## config.mk

```make
export PLATFORM = ihp-sg13g2
export DESIGN_NAME = mux_nx1_rr
export DESIGN_NICKNAME = d
export VERILOG_FILES = /design/src/rtl/mux_nx1_rr.sv
export SDC_FILE = /design/constraint.sdc
export NUM_CORES = 1
export LEC_CHECK = 0
export BUFFER_PORTS_ARGS = -buffer_cell sg13g2_buf_2
export CORE_AREA = 30 30 93 96
export DETAILED_ROUTE_END_ITERATION = 8
export DIE_AREA = 0 0 123 126
export HOLD_SLACK_MARGIN = 0.06
export PLACE_DENSITY = 0.84
export SLEW_MARGIN = 20
export SYNTH_ARGS = -nofsm -noshare
export SYNTH_HDL_FRONTEND = slang
export SYNTH_SLANG_ARGS = --single-unit
```

## constraint.sdc

```tcl
create_clock -name clk -period 1.75 [get_ports clk]
set_input_delay 0.35 -clock clk [delete_from_list [all_inputs] [get_ports clk]]
set_output_delay 0.35 -clock clk [all_outputs]
set_load 0.02 [all_outputs]
```

## src/rtl/mux_nx1_rr.sv

```systemverilog
// ---------------------------------------------------------------------------
// mux_nx1_rr
// Registered N-to-1 data multiplexer with per-channel valid/ready inputs and
// a single-entry valid/ready output slice. The channel is chosen either by an
// external index (manual mode) or by a fair round-robin pointer.
//
// Parameters:
//   WIDTH  - data bits per channel
//   N_IN   - number of input channels (2..16)
//   SEL_W  - width of sel / out_ch, $clog2(N_IN)
//
// Ports:
//   clk        system clock, rising edge
//   rst_n      asynchronous active-low reset
//   mode       0 = manual (use sel), 1 = round-robin
//   sel        channel index used in manual mode
//   in_data    flattened channel data, channel i at [i*WIDTH +: WIDTH]
//   in_valid   per-channel valid
//   in_ready   per-channel ready, at most one bit high
//   saida      registered output data
//   out_valid  saida holds an unconsumed word
//   out_ready  consumer accepts saida
//   out_ch     channel that supplied saida
//   cnt_clr    (MUX_CNT_EN only) synchronous clear of all grant counters
//   grant_cnt  (MUX_CNT_EN only) saturating 16-bit per-channel transfer
//              counters, channel i at [i*16 +: 16]
//
// Optional feature: define MUX_CNT_EN to add the per-channel grant counters.
// ---------------------------------------------------------------------------
module mux_nx1_rr #(
    parameter int WIDTH = 8,
    parameter int N_IN  = 4,
    localparam int SEL_W = $clog2(N_IN)
) (
    input  logic                    clk,
    input  logic                    rst_n,
    input  logic                    mode,
    input  logic [SEL_W-1:0]        sel,
    input  logic [N_IN*WIDTH-1:0]   in_data,
    input  logic [N_IN-1:0]         in_valid,
    output logic [N_IN-1:0]         in_ready,
    output logic [WIDTH-1:0]        saida,
    output logic                    out_valid,
    input  logic                    out_ready,
    output logic [SEL_W-1:0]        out_ch
`ifdef MUX_CNT_EN
    ,
    input  logic                    cnt_clr,
    output logic [N_IN*16-1:0]      grant_cnt
`endif
);

    logic [WIDTH-1:0] saida_q, saida_d;
    logic             out_valid_q, out_valid_d;
    logic [SEL_W-1:0] out_ch_q, out_ch_d;
    logic [SEL_W-1:0] ptr_q, ptr_d;

    logic             load_en;
    logic [SEL_W-1:0] grant;
    logic             grant_vld;
    logic [SEL_W:0]   rr_idx;
    logic [N_IN-1:0]  ready_c;
    logic             xfer;
    logic [WIDTH-1:0] grant_data;

    // Grant selection. In round-robin mode the search starts at ptr and wraps
    // around; the index is kept one bit wider so ptr+k can be folded back
    // into range with a single subtraction (ptr < N_IN, k < N_IN).
    always_comb begin
        load_en   = !out_valid_q || out_ready;
        grant     = '0;
        grant_vld = 1'b0;
        rr_idx    = '0;
        if (mode) begin
            for (int k = 0; k < N_IN; k++) begin
                rr_idx = {1'b0, ptr_q} + (SEL_W+1)'(k);
                if (rr_idx >= (SEL_W+1)'(N_IN)) begin
                    rr_idx = rr_idx - (SEL_W+1)'(N_IN);
                end
                if (!grant_vld && in_valid[rr_idx[SEL_W-1:0]]) begin
                    grant     = rr_idx[SEL_W-1:0];
                    grant_vld = 1'b1;
                end
            end
        end else if ({1'b0, sel} < (SEL_W+1)'(N_IN)) begin
            grant     = sel;
            grant_vld = 1'b1;
        end
    end

    // Ready goes only to the granted channel and only when the slice can
    // take a word; a manual grant to an idle channel still shows ready.
    always_comb begin
        ready_c    = '0;
        grant_data = '0;
        for (int i = 0; i < N_IN; i++) begin
            if (grant == SEL_W'(i)) begin
                ready_c[i] = load_en && grant_vld;
                grant_data = in_data[i*WIDTH +: WIDTH];
            end
        end
        xfer = |(ready_c & in_valid);
    end

    assign in_ready = ready_c;

    // Output slice and round-robin pointer next state. A load takes priority
    // over a drain so a word can be replaced in the cycle it is consumed.
    always_comb begin
        saida_d     = saida_q;
        out_valid_d = out_valid_q;
        out_ch_d    = out_ch_q;
        ptr_d       = ptr_q;
        if (xfer) begin
            saida_d     = grant_data;
            out_valid_d = 1'b1;
            out_ch_d    = grant;
            if (mode) begin
                ptr_d = (grant == SEL_W'(N_IN-1)) ? '0 : grant + SEL_W'(1);
            end
        end else if (out_valid_q && out_ready) begin
            out_valid_d = 1'b0;
        end
    end

    always_ff @(posedge clk or negedge rst_n) begin
        if (!rst_n) begin
            saida_q     <= '0;
            out_valid_q <= 1'b0;
            out_ch_q    <= '0;
            ptr_q       <= '0;
        end else begin
            saida_q     <= saida_d;
            out_valid_q <= out_valid_d;
            out_ch_q    <= out_ch_d;
            ptr_q       <= ptr_d;
        end
    end

    assign saida     = saida_q;
    assign out_valid = out_valid_q;
    assign out_ch    = out_ch_q;

`ifdef MUX_CNT_EN
    logic [15:0] cnt_q [N_IN];
    logic [15:0] cnt_d [N_IN];

    // Per-channel transfer counters; clear beats a simultaneous increment
    // and each field sticks at all-ones.
    always_comb begin
        for (int i = 0; i < N_IN; i++) begin
            cnt_d[i] = cnt_q[i];
            if (cnt_clr) begin
                cnt_d[i] = '0;
            end else if (xfer && (grant == SEL_W'(i)) && (cnt_q[i] != 16'hFFFF)) begin
                cnt_d[i] = cnt_q[i] + 16'd1;
            end
        end
    end

    always_ff @(posedge clk or negedge rst_n) begin
        if (!rst_n) begin
            for (int i = 0; i < N_IN; i++) begin
                cnt_q[i] <= '0;
            end
        end else begin
            for (int i = 0; i < N_IN; i++) begin
                cnt_q[i] <= cnt_d[i];
            end
        end
    end

    always_comb begin
        grant_cnt = '0;
        for (int i = 0; i < N_IN; i++) begin
            grant_cnt[i*16 +: 16] = cnt_q[i];
        end
    end
`endif

endmodule

```

==> results.py, run 1 <==
metrics = {
    "logic_synthesis": {
        "syn_inst": 92,
        "yosysWarningCount": 1,
        "synth.ff_latch_count": 13,
        "dominant_combinational_cell_family_by_area_after_synthesis": "multiplexers",
        "dominant_synthesized_flop_cell": "sg13g2_dfrbpq_1",
        "postSynthAreaPerCell_um2": 18.5,
        "syn-cell-area_mm2": 0.00170,
        "synth-compound-area-share": 0.0983,
        "syn_nets": 134,
        "post_synth_num_cell_types": 24,
        "synth_sequential_area_ratio": 0.375,
        "synthMuxAreaShare": 0.297,
        "post_synth_and_or_nand_nor_area_fraction": 0.178,
        "synth_xor_area_frac": 0,
    },
    "clock_tree": {
        "tritoncts": "built",
        "cts.sink_count": 13,
        "clock_transition_at_the_registers_of_the_reported_paths_ps": 70,
        "cts_max_level": 1,
        "insertion_delay_ps": 170,
        "cts.hold.buffers_added": 0,
        "postCtsSetupRepairBufs": 0,
        "ctsLongestPathBuffers": 2,
        "cts.repair.resized": 0,
        "numCtsBuffers": 3,
        "clockRootBuffer": "sg13g2_buf_2",
    },
    "worst_setup_path": {
        "worstSetupStartpointType": "register",
        "critical_path_arrival_ps": 1280,
        "crit_path_capture_type": "primary output",
        "worst-endpoint-required_ps": 1400,
        "path_delay_family": "simple AND/OR/NAND/NOR gates",
        "critical_path.n_buffers_inverters": 1,
        "setup.worst_path.class": "reg -> out",
        "crit-reg2reg-capture": "saida[0]",
        "critical_path_peak_fanout": 7,
        "worst-r2r-setup-slack_ps": 200,
        "max_stage_delay_ps": 270,
        "critical_path_top_delay_cell": "sg13g2_dfrbpq_1",
        "critical_path.reg2reg.startpoint": "ptr_q[1]",
        "cells_along_the_critical_path": "mux2_1 -> a22oi_1 -> and3_1 -> or2_2 -> nor2_1 -> buf_2",
        "r2r.worst_path.cells": 7,
    },
    "cells_and_area": {
        "insertedDiodeCount": 0,
        "drive_gt1_frac": 0.391,
        "n_fill_cell": 214,
        "area.sequential_um2": 637,
        "multiInputGateArea_um2": 974,
        "finalNetCount": 199,
        "layout_area_growth_over_synthesis_pct": 31.8,
    },
    "power": {
        "power_leakage_nw": 126,
        "power.switching_mw": 0.375,
        "share_clk_of_total_power": 0.077,
        "power.ir.vdd_worst_mv": 0.894,
        "internal_power_mw": 0.881,
        "power_per_cell_area_mw_per_mm2": 561,
        "combPwrFrac": 0.424,
        "finalPower_mw": 1.26,
        "power_frac_seq": 0.500,
        "sw_frac_of_total": 0.299,
    },
    "timing": {
        "finalMaxSlewViolations": 0,
        "totalNegativeSetupSlack_ps": 0,
        "time_the_final_worst_path_needs_with_i_o_delays_and_setup_ps": 1630,
        "min_period_over_period": 0.934,
        "report.final.setup_viol": 0,
        "worst_pin_slew_ps": 204,
        "finClkSkew_ps": 0.993,
        "hold_viol": 0,
        "pins_over_their_fanout_limit": 0,
        "fmaxAchievable_ghz": 0.612,
        "worst_slack_ps": 115,
        "max-slew-margin-rel": 0.919,
        "grt_setup_unrepaired": "false",
    },
    "global_route": {
        "grt-ovfl-total": 0,
        "globalRouteTotalUtil": 0.0436,
        "maximum_number_of_pins_on_one_net_before_global_route_repair": 9,
        "grt_pass1_vias": 942,
        "grt_pass1_wl_um": 7320,
        "antenna_found_initial": 0,
    },
    "placed_design": {
        "place.detailed.hpwl_um": 4660,
        "gp_routability_congestion": 0.612,
        "place.port_buffers": 56,
        "pre_cts_ws_ps": 29.7,
    },
    "hold_path": {
        "sink_of_the_worst_hold_path": "out_ch[0]",
        "whs_path_depth": 1,
        "hold_crit_path_type": "reg -> reg",
        "hold_start": "out_ch[0]",
    },
    "floorplanning": {
        "die_height_um": 126,
        "initial_core_util": 0.424,
        "core_region_area_mm2": 0.00401,
        "nWellTaps": 0,
        "dieArea_mm2": 0.0155,
        "floorplan.die.width_um": 123,
        "io_pins": 57,
        "floorplan.rows": 17,
    },
    "run": {
        "drv.max_cap_violation_count": 0,
    },
    "route": {
        "dr_iter_0_viols": 95,
        "route.detailed.drc": 0,
        "wirelength_um": 5210,
        "first_pass_iters": 4,
        "drtAntennaViolNets": 0,
        "avgViaCountPerCell": 6.13,
        "wl_per_cell_um": 33.4,
        "vias": 956,
    },
    "outcome": {
        "outcome": "completed",
    },
}
cell type report:
| cell class | count | area share |
|---|---|---|
| sequential | 13 | 0.284 |
| clock buffer | 3 | 0.0122 |
| clock inverter | 1 | 0.00243 |
| timing repair buffer | 64 | 0.254 |
| inverter | 5 | 0.0122 |
| multi-input combinational | 70 | 0.435 |
cells by family after synthesis:
kind of cell,after synthesis
flip-flops,13
buffers and inverters,9
AND/OR/NAND/NOR,35
multiplexers,19
AO/OA/AOI/OAI,16
metrics by stage:
step                      cells  utilization  area, um2  hold slack [ps]
after global placement      152        0.550       2210              302
after global routing        156        0.558       2240              338
final                       156        0.558       2240              327
after CTS                   156        0.558       2240              331
after detailed placement    152        0.550       2210              310
after floorplan              92            -       1700              304
worst max-delay path by stage:
stage          depth (start not counted)           to   startpoint
5_1_grt                                6  in_ready[2]     ptr_q[1]
2_1_floorplan                          7  in_ready[2]  in_valid[0]
3_3_place_gp                           8     saida[5]  in_valid[0]
4_1_cts                                6  in_ready[2]     ptr_q[1]
6_report                               6  in_ready[2]     ptr_q[1]
3_5_place_dp                           8     saida[0]  in_valid[0]
synthesized netlist by cell type, types with 3 or more instances:
master	number	area, um2
sg13g2_dfrbpq_1	13	637
sg13g2_inv_1	5	27.2
sg13g2_nor2_1	11	79.8
sg13g2_nand2_1	6	43.5
sg13g2_a21oi_1	5	45.4
sg13g2_nand2b_1	3	27.2
sg13g2_o21ai_1	5	45.4
sg13g2_mux2_1	11	200
sg13g2_mux4_1	8	305
sg13g2_nor2b_1	4	36.3
power by group through the flow:
stage / clock network (mW) / registers [mW] / logic (mW)
floorplan: 0 / 0.692 / 0.271
global placement: 0 / 0.630 / 0.515
detailed placement: 0 / 0.636 / 0.533
CTS: 0.0979 / 0.629 / 0.534
global route: 0.106 / 0.638 / 0.561
finish: 0.0961 / 0.628 / 0.532
cells in the final DEF (no fill, tap or decap):
cell type,count
sg13g2_and2_1,1
sg13g2_nor2b_1,4
sg13g2_a21o_1,2
sg13g2_and3_1,2
sg13g2_o21ai_1,5
sg13g2_dfrbpq_1,13
sg13g2_a221oi_1,2
sg13g2_mux2_1,11
sg13g2_nand2b_1,3
sg13g2_nor3_1,1
sg13g2_or2_2,1
sg13g2_a22oi_1,2
sg13g2_mux4_1,8
sg13g2_buf_1,7
sg13g2_or2_1,1
sg13g2_nand2_1,6
sg13g2_a21oi_1,5
sg13g2_buf_2,60
sg13g2_or3_1,1
sg13g2_nor2_1,11
sg13g2_nor4_1,2
sg13g2_inv_1,6
sg13g2_nand3_1,2
state kept, by name, summed over array words and instances (netlist names):
signal	flops
saida	8
out_ch	2
ptr_q	2
out_valid	1
worst reg2reg max path, stage delays in order, from the launching register on:
cell and delay, ps:
sg13g2_dfrbpq_1 270, sg13g2_mux2_1 200, sg13g2_a22oi_1 100, sg13g2_and3_1 170
sg13g2_o21ai_1 90, sg13g2_a221oi_1 220, sg13g2_buf_2 200, sg13g2_mux2_1 200
layer usage:
| metal | part of all wire | GRT usage | wire length (um) | vias up |
|---|---|---|---|---|
| Metal3 | 0.50 | 0.0754 | 2580 | 22 |
| Metal2 | 0.48 | 0.101 | 2520 | 450 |
| Metal5 | 0 | 0 | 0 | - |
| Metal1 | - | - | - | 484 |
| Metal4 | 0.021 | 0.00149 | 111 | 0 |
Power figures use the tool's default switching activity.
==> inputs of run 2 (changes only) <==
Settings changed: ABC_AREA set to 1, CORE_AREA 30 30 93 96 to not set, CORE_MARGIN set to 30, CORE_UTILIZATION set to 45, DIE_AREA 0 0 123 126 to not set, PLACE_DENSITY 0.84 to 0.82.
==> run 2 against run 1 <==
Non-clock buffer count increased by 29. Cell count increased by 74%. Total power increased by 87%. Critical endpoint unchanged.
==> results.py, run 2 <==
metrics = {
    "outcome": {
        "outcome": "completed",
    },
    "floorplanning": {
        "floorplan.rows": 18,
        "nWellTaps": 0,
        "core_region_area_mm2": 0.00470,
        "dieArea_mm2": 0.0169,
        "io_pins": 57,
        "die_height_um": 130,
        "initial_core_util": 0.466,
        "floorplan.die.width_um": 130,
    },
    "clock_tree": {
        "ctsLongestPathBuffers": 2,
        "clock_transition_at_the_registers_of_the_reported_paths_ps": 70,
        "numCtsBuffers": 3,
        "insertion_delay_ps": 170,
        "cts.hold.buffers_added": 0,
        "clockRootBuffer": "sg13g2_buf_2",
        "cts_max_level": 1,
        "tritoncts": "built",
        "cts.sink_count": 13,
    },
    "worst_setup_path": {
        "critical_path_arrival_ps": 1400,
        "crit_path_capture_type": "primary output",
        "critical_path.n_buffers_inverters": 3,
        "worst-endpoint-required_ps": 1400,
        "worst-r2r-setup-slack_ps": 10,
        "critical_path_peak_fanout": 7,
        "critical-path-top-cell-by-count": "sg13g2_nand2_2",
        "worstSetupStartpointType": "register",
        "setup.worst_path.class": "reg -> out",
        "path_delay_family": "simple AND/OR/NAND/NOR gates",
        "max_stage_delay_ps": 250,
        "cells_along_the_critical_path": "buf_1 -> xnor2_1 -> nand2_2 -> nand2_2 -> nor2b_2 -> nand2_2 -> nor2b_1 -> nor2b_2 -> nand3_1 -> inv_2 -> buf_8",
        "critical_path_top_delay_cell": "sg13g2_dfrbpq_2",
    },
    "cells_and_area": {
        "multiInputGateArea_mm2": 0.00140,
        "area.sequential_um2": 639,
        "final_util": 0.652,
        "mostFrequentLayoutCell": "sg13g2_buf_2",
        "insertedDiodeCount": 0,
        "layout_area_growth_over_synthesis_pct": 39.9,
        "largest_register_ff_count": 8,
        "drive_gt1_frac": 0.469,
        "finalNetCount": 314,
        "finalInstanceArea_mm2": 0.00307,
        "most-common-layout-cells": "61 x sg13g2_buf_2, 36 x sg13g2_nand2_1, 28 x sg13g2_buf_1, 21 x sg13g2_nand2_2, 19 x sg13g2_nor2_2",
        "n_fill_cell": 264,
    },
    "route": {
        "drtAntennaViolNets": 0,
        "wl_per_cell_um": 22.1,
        "wirelength_um": 5990,
        "route.detailed.drc": 0,
        "metal3_routed_wirelength_um": 2460,
        "avgViaCountPerCell": 5.07,
        "dr_iter_0_viols": 69,
        "vias": 1375,
        "routed-wl-metal4_um": 62,
        "route.layer.metal2.wl_um": 3470,
        "first_pass_iters": 4,
    },
    "timing": {
        "pins_over_their_fanout_limit": 0,
        "time_the_final_worst_path_needs_with_i_o_delays_and_setup_ps": 1750,
        "finalMaxSlewViolations": 0,
        "holdWs_ps": 309,
        "min_period_over_period": 0.997,
        "max-slew-margin-rel": 0.917,
        "report.final.setup_viol": 0,
        "worst_pin_slew_ps": 207,
        "grt_setup_unrepaired": "true",
        "hold_viol": 0,
        "fmaxAchievable_ghz": 0.573,
        "finClkSkew_ps": 5.05,
    },
    "logic_synthesis": {
        "post_synth_and_or_nand_nor_area_fraction": 0.480,
        "netlist_top_cells_count": "42 x sg13g2_nand2_1, 17 x sg13g2_nor2_2, 16 x sg13g2_inv_1",
        "yosysWarningCount": 1,
        "synth_top_cell_by_area": "sg13g2_dfrbpq_1",
        "synth-compound-area-share": 0.130,
        "syn_nets": 219,
        "synth_sequential_area_ratio": 0.290,
        "dominant_combinational_cell_family_by_area_after_synthesis": "simple AND/OR/NAND/NOR gates",
        "dominant_synthesized_flop_cell": "sg13g2_dfrbpq_1",
        "postSynthAreaPerCell_um2": 12.4,
        "post_synth_num_cell_types": 24,
        "most_instantiated_library_cell_after_synthesis": "sg13g2_nand2_1",
        "synth.ff_latch_count": 13,
        "synth_xor_area_frac": 0.0132,
        "post-synth-top-area-fraction": 0.290,
        "synth_top_cells_by_area": "sg13g2_dfrbpq_1 29%, sg13g2_nand2_1 14%, sg13g2_nor2_2 8.4%",
        "synthMuxAreaShare": 0,
        "syn-cell-area_mm2": 0.00219,
        "syn_inst": 177,
    },
    "global_route": {
        "antenna_found_initial": 0,
        "maximum_number_of_pins_on_one_net_before_global_route_repair": 9,
        "grt_pass1_vias": 1322,
        "grt-ovfl-total": 0,
        "grt_pass1_wl_um": 8560,
        "globalRouteTotalUtil": 0.0449,
    },
    "placed_design": {
        "dpl_cell_area_mm2": 0.00282,
        "place.detailed.hpwl_um": 5040,
        "gp_routability_congestion": 0.514,
        "place.port_buffers": 56,
    },
    "run": {
        "drv.max_cap_violation_count": 0,
    },
    "power": {
        "power_per_cell_area_mw_per_mm2": 764,
        "sw_frac_of_total": 0.420,
        "power.switching_mw": 0.985,
        "power_frac_seq": 0.291,
        "share_clk_of_total_power": 0.040,
        "power.ir.vdd_worst_mv": 4.70,
        "finalPower_mw": 2.35,
        "power_leakage_nw": 122,
        "internal_power_mw": 1.36,
        "combPwrFrac": 0.668,
    },
    "hold_path": {
        "hold_crit_path_type": "reg -> reg",
    },
}
## run 2: cell count changes after synthesis, moves of 3 or more
cell / delta
sg13g2_nand2_2: +15
sg13g2_mux4_1: -8
sg13g2_a22oi_1: +7
sg13g2_nand2_1: +36
sg13g2_and2_1: +5
sg13g2_mux2_1: -11
sg13g2_nor2_2: +17
sg13g2_inv_1: +11
sg13g2_nor2b_2: +5
sg13g2_nand3_1: +6
sg13g2_a21oi_2: +7
sg13g2_nand4_1: +3
## run 2: through the flow
stage	setup WS, ps	instances	TNS [ps]
final	4.62	271	0
after global routing	-120	271	-1470
after CTS	-15.8	259	-19.8
after detailed placement	-3.78	252	-3.78
after global placement	-7.86	252	-24.5
after floorplan	244	177	0
## run 2: cell families (layout without fill, tap and decap cells)
| group | Yosys count | count (layout) |
|---|---|---|
| XOR/XNOR | 2 | 2 |
| AND/OR/NAND/NOR | 117 | 117 |
| flip-flops | 13 | 13 |
| buffers and inverters | 20 | 114 |
| AO/OA/AOI/OAI | 25 | 25 |
## run 2: power groups by stage
stage	sequential, mW	combinational (mW)	clock (mW)
2_1_floorplan	0.754	0.915	0
3_3_place_gp	0.691	1.35	0
3_5_place_dp	0.693	1.37	0
4_1_cts	0.686	1.39	0.0969
5_1_grt	0.694	1.70	0.104
6_report	0.684	1.57	0.0940
## run 2: layout make-up
type	instances	share of cell area
multi-input cells	144	0.456
repair buffers	93	0.292
flip-flops and latches	13	0.208
inverters	17	0.0337
clock buffers	3	0.00887
clock inverters	1	0.00177
## run 2: final timing paths
| check | startpoint | cells after the start | to |
|---|---|---|---|
| worst max register to register | ptr_q[0] | 16 | saida[0] |
| worst max-delay path | ptr_q[0] | 11 | in_ready[2] |
| min in group asynchronous | rst_n | 1 | saida[7] |
| worst min register to register | saida[1] | 2 | saida[1] |
| max in group asynchronous | rst_n | 2 | out_valid |
| worst min-delay path | saida[1] | 2 | saida[1] |
## run 2: routing by layer
layer,GRT usage,up-vias,share of wire
Metal5,0,-,0
Metal4,0.00106,0,0.010
Metal3,0.0675,14,0.41
Metal2,0.117,595,0.58
Metal1,-,766,-
## run 2: worst register-to-register path, stage delays in order, from the launching register on
cell and delay [ps]:
sg13g2_dfrbpq_2 260, sg13g2_buf_1 100, sg13g2_xnor2_1 140, sg13g2_nand2_2 120, sg13g2_nand2_2 90, sg13g2_nor2_2 50, sg13g2_nand2_2 30, sg13g2_nand2_2 60
sg13g2_nand2_2 40, sg13g2_nand2_2 80, sg13g2_nand3_1 90, sg13g2_buf_1 90, sg13g2_nor2b_2 30, sg13g2_nor2_2 60, sg13g2_nand2_2 160, sg13g2_buf_8 140
sg13g2_o21ai_1 90
## run 2: timing repair
| action | 4_1_cts | 5_1_grt |
|---|---|---|
| gates resized for setup | 3 | 17 |
| hold endpoints to repair | 0 | 0 |
| pin swaps | 2 | 14 |
| setup endpoints to repair | 4 | 17 |
| setup buffers | 3 | 12 |
==> inputs of run 3 (changes only) <==
Settings changed: CORE_ASPECT_RATIO set to 0.9.
Clock period 1.75 ns to 1.7 ns, I/O delays scaled along.
==> run 3 against run 2 <==
The flow now finishes with violations (negative setup slack). Non-clock buffer count is 2 lower. Combinational power increased by 8%. Total power rose by 8.1%. Largest power group unchanged.
==> results.py, run 3 (synthesis results as in run 2) <==
metrics = {
    "outcome": {
        "outcome": "finished, violations left",
        "violations": "negative setup slack",
    },
    "global_route": {
        "globalRouteTotalUtil": 0.0503,
        "antenna_found_initial": 0,
        "grt-ovfl-total": 0,
        "maximum_number_of_pins_on_one_net_before_global_route_repair": 9,
        "grt_pass1_wl_um": 9520,
        "grt_pass1_vias": 1470,
    },
    "timing": {
        "min_period_over_period": 1.07,
        "worst_pin_slew_ps": 222,
        "hold_viol": 0,
        "finClkSkew_ps": 1.63,
        "time_the_final_worst_path_needs_with_i_o_delays_and_setup_ps": 1820,
        "max-slew-margin-rel": 0.912,
        "grt_setup_unrepaired": "true",
        "fmaxAchievable_ghz": 0.548,
        "pins_over_their_fanout_limit": 0,
        "report.final.setup_viol": 17,
        "worst_slack_ps": -124,
        "finalMaxSlewViolations": 0,
        "holdWs_ps": 301,
    },
    "hold_path": {
        "hold_crit_path_type": "reg -> reg",
        "whs_path_depth": 2,
    },
    "power": {
        "power.ir.vdd_worst_mv": 4.81,
        "power_leakage_nw": 124,
        "power_per_cell_area_mw_per_mm2": 818,
        "finalPower_mw": 2.53,
    },
    "route": {
        "route.detailed.drc": 0,
        "wl_per_cell_um": 23.9,
        "route.layer.metal2.wl_um": 3670,
        "metal3_routed_wirelength_um": 2660,
        "vias": 1417,
        "routed-wl-metal4_um": 95,
        "first_pass_iters": 4,
        "avgViaCountPerCell": 5.27,
        "dr_iter_0_viols": 72,
        "maxUsedRoutingLayer": "Metal4",
        "drtAntennaViolNets": 0,
        "wirelength_um": 6420,
    },
    "worst_setup_path": {
        "r2r.worst_path.cells": 18,
        "worstSetupStartpointType": "register",
        "crit_path_capture_type": "primary output",
        "worst-endpoint-required_ps": 1360,
        "critical_path_arrival_ps": 1480,
        "critical_path_peak_fanout": 6,
        "setup.worst_path.class": "reg -> out",
        "worst-r2r-setup-slack_ps": -110,
    },
    "cells_and_area": {
        "layout_area_growth_over_synthesis_pct": 41.3,
        "largest_register_ff_count": 8,
        "mostFrequentLayoutCell": "sg13g2_buf_2",
        "most-common-layout-cells": "57 x sg13g2_buf_2, 37 x sg13g2_nand2_1, 24 x sg13g2_buf_1, 20 x sg13g2_nand2_2, 20 x sg13g2_nor2_2",
        "insertedDiodeCount": 0,
        "finalInstanceArea_mm2": 0.00310,
        "final_cells": 269,
        "n_fill_cell": 250,
        "finalNetCount": 312,
        "drive_gt1_frac": 0.465,
    },
    "clock_tree": {
        "cts_max_level": 1,
        "clock_transition_at_the_registers_of_the_reported_paths_ps": 50,
        "insertion_delay_ps": 170,
        "cts.sink_count": 13,
        "cts.hold.buffers_added": 0,
        "clockRootBuffer": "sg13g2_buf_4",
        "tritoncts": "built",
        "ctsLongestPathBuffers": 2,
        "numCtsBuffers": 3,
    },
    "floorplanning": {
        "floorplan.die.width_um": 134,
        "die_height_um": 126,
        "core_region_area_mm2": 0.00469,
        "initial_core_util": 0.468,
        "floorplan.rows": 17,
        "io_pins": 57,
        "nWellTaps": 0,
        "dieArea_mm2": 0.0169,
    },
    "placed_design": {
        "place.detailed.hpwl_um": 5280,
        "dpl_cell_area_mm2": 0.00279,
        "gp_routability_congestion": 0.530,
        "numPlacedInstances": 250,
        "place.port_buffers": 56,
    },
    "run": {
        "drv.max_cap_violation_count": 0,
    },
}
-- run 3: layout make-up --
class / instances / area (um2) / area share
clock inverters: 1 / 5.44 / 0.00176
clock buffers: 3 / 43.5 / 0.0141
inverters: 17 / 98.0 / 0.0316
repair buffers: 91 / 918 / 0.296
multi-input cells: 144 / 1400 / 0.450
flip-flops and latches: 13 / 639 / 0.206
-- run 3: timing repair --
item / CTS / global route
setup endpoints to repair: 15 / 17
setup buffers: 10 / 6
hold endpoints to repair: 0 / 0
gates resized for setup: 6 / 18
pin swaps: 3 / 13
-- run 3: final timing paths --
kind / from / to
worst max-delay path: ptr_q[0] / in_ready[2]
worst min-delay path: saida[0] / saida[0]
worst max register to register: ptr_q[0] / ptr_q[0]
worst min register to register: saida[0] / saida[0]
max in group asynchronous: rst_n / saida[5]
min in group asynchronous: rst_n / saida[4]
-- run 3: power by group --
group | switching, mW | internal, mW | total (mW)
clock | 0.0627 | 0.0668 | 0.130
sequential | 0.0791 | 0.636 | 0.715
combinational | 0.918 | 0.771 | 1.69
-- run 3: critical path, cell delays in order, from the launching register on --
cell and delay, ps:
sg13g2_dfrbpq_2 240, sg13g2_buf_8 100, sg13g2_xnor2_1 120, sg13g2_nand2_2 90, sg13g2_nand2_2 100, sg13g2_nor2b_2 90, sg13g2_nand2_2 70, sg13g2_nor2b_1 90
sg13g2_nor2b_2 80, sg13g2_nand3_1 160, sg13g2_inv_1 60, sg13g2_buf_2 110
-- run 3: stage by stage --
stage	util	TNS [ps]	setup WS (ps)
after floorplan	-	0	214
after global placement	0.596	-30.7	-12.3
after detailed placement	0.596	-285	-52.2
after CTS	0.630	-117	-60.4
after global routing	0.661	-2820	-208
final	0.661	-1310	-124
-- run 3: per-layer routing --
metal | track usage | vias up
Metal2 | 0.134 | 633
Metal4 | 0 | 0
Metal1 | - | 760
Metal5 | 0 | -
Metal3 | 0.0738 | 24
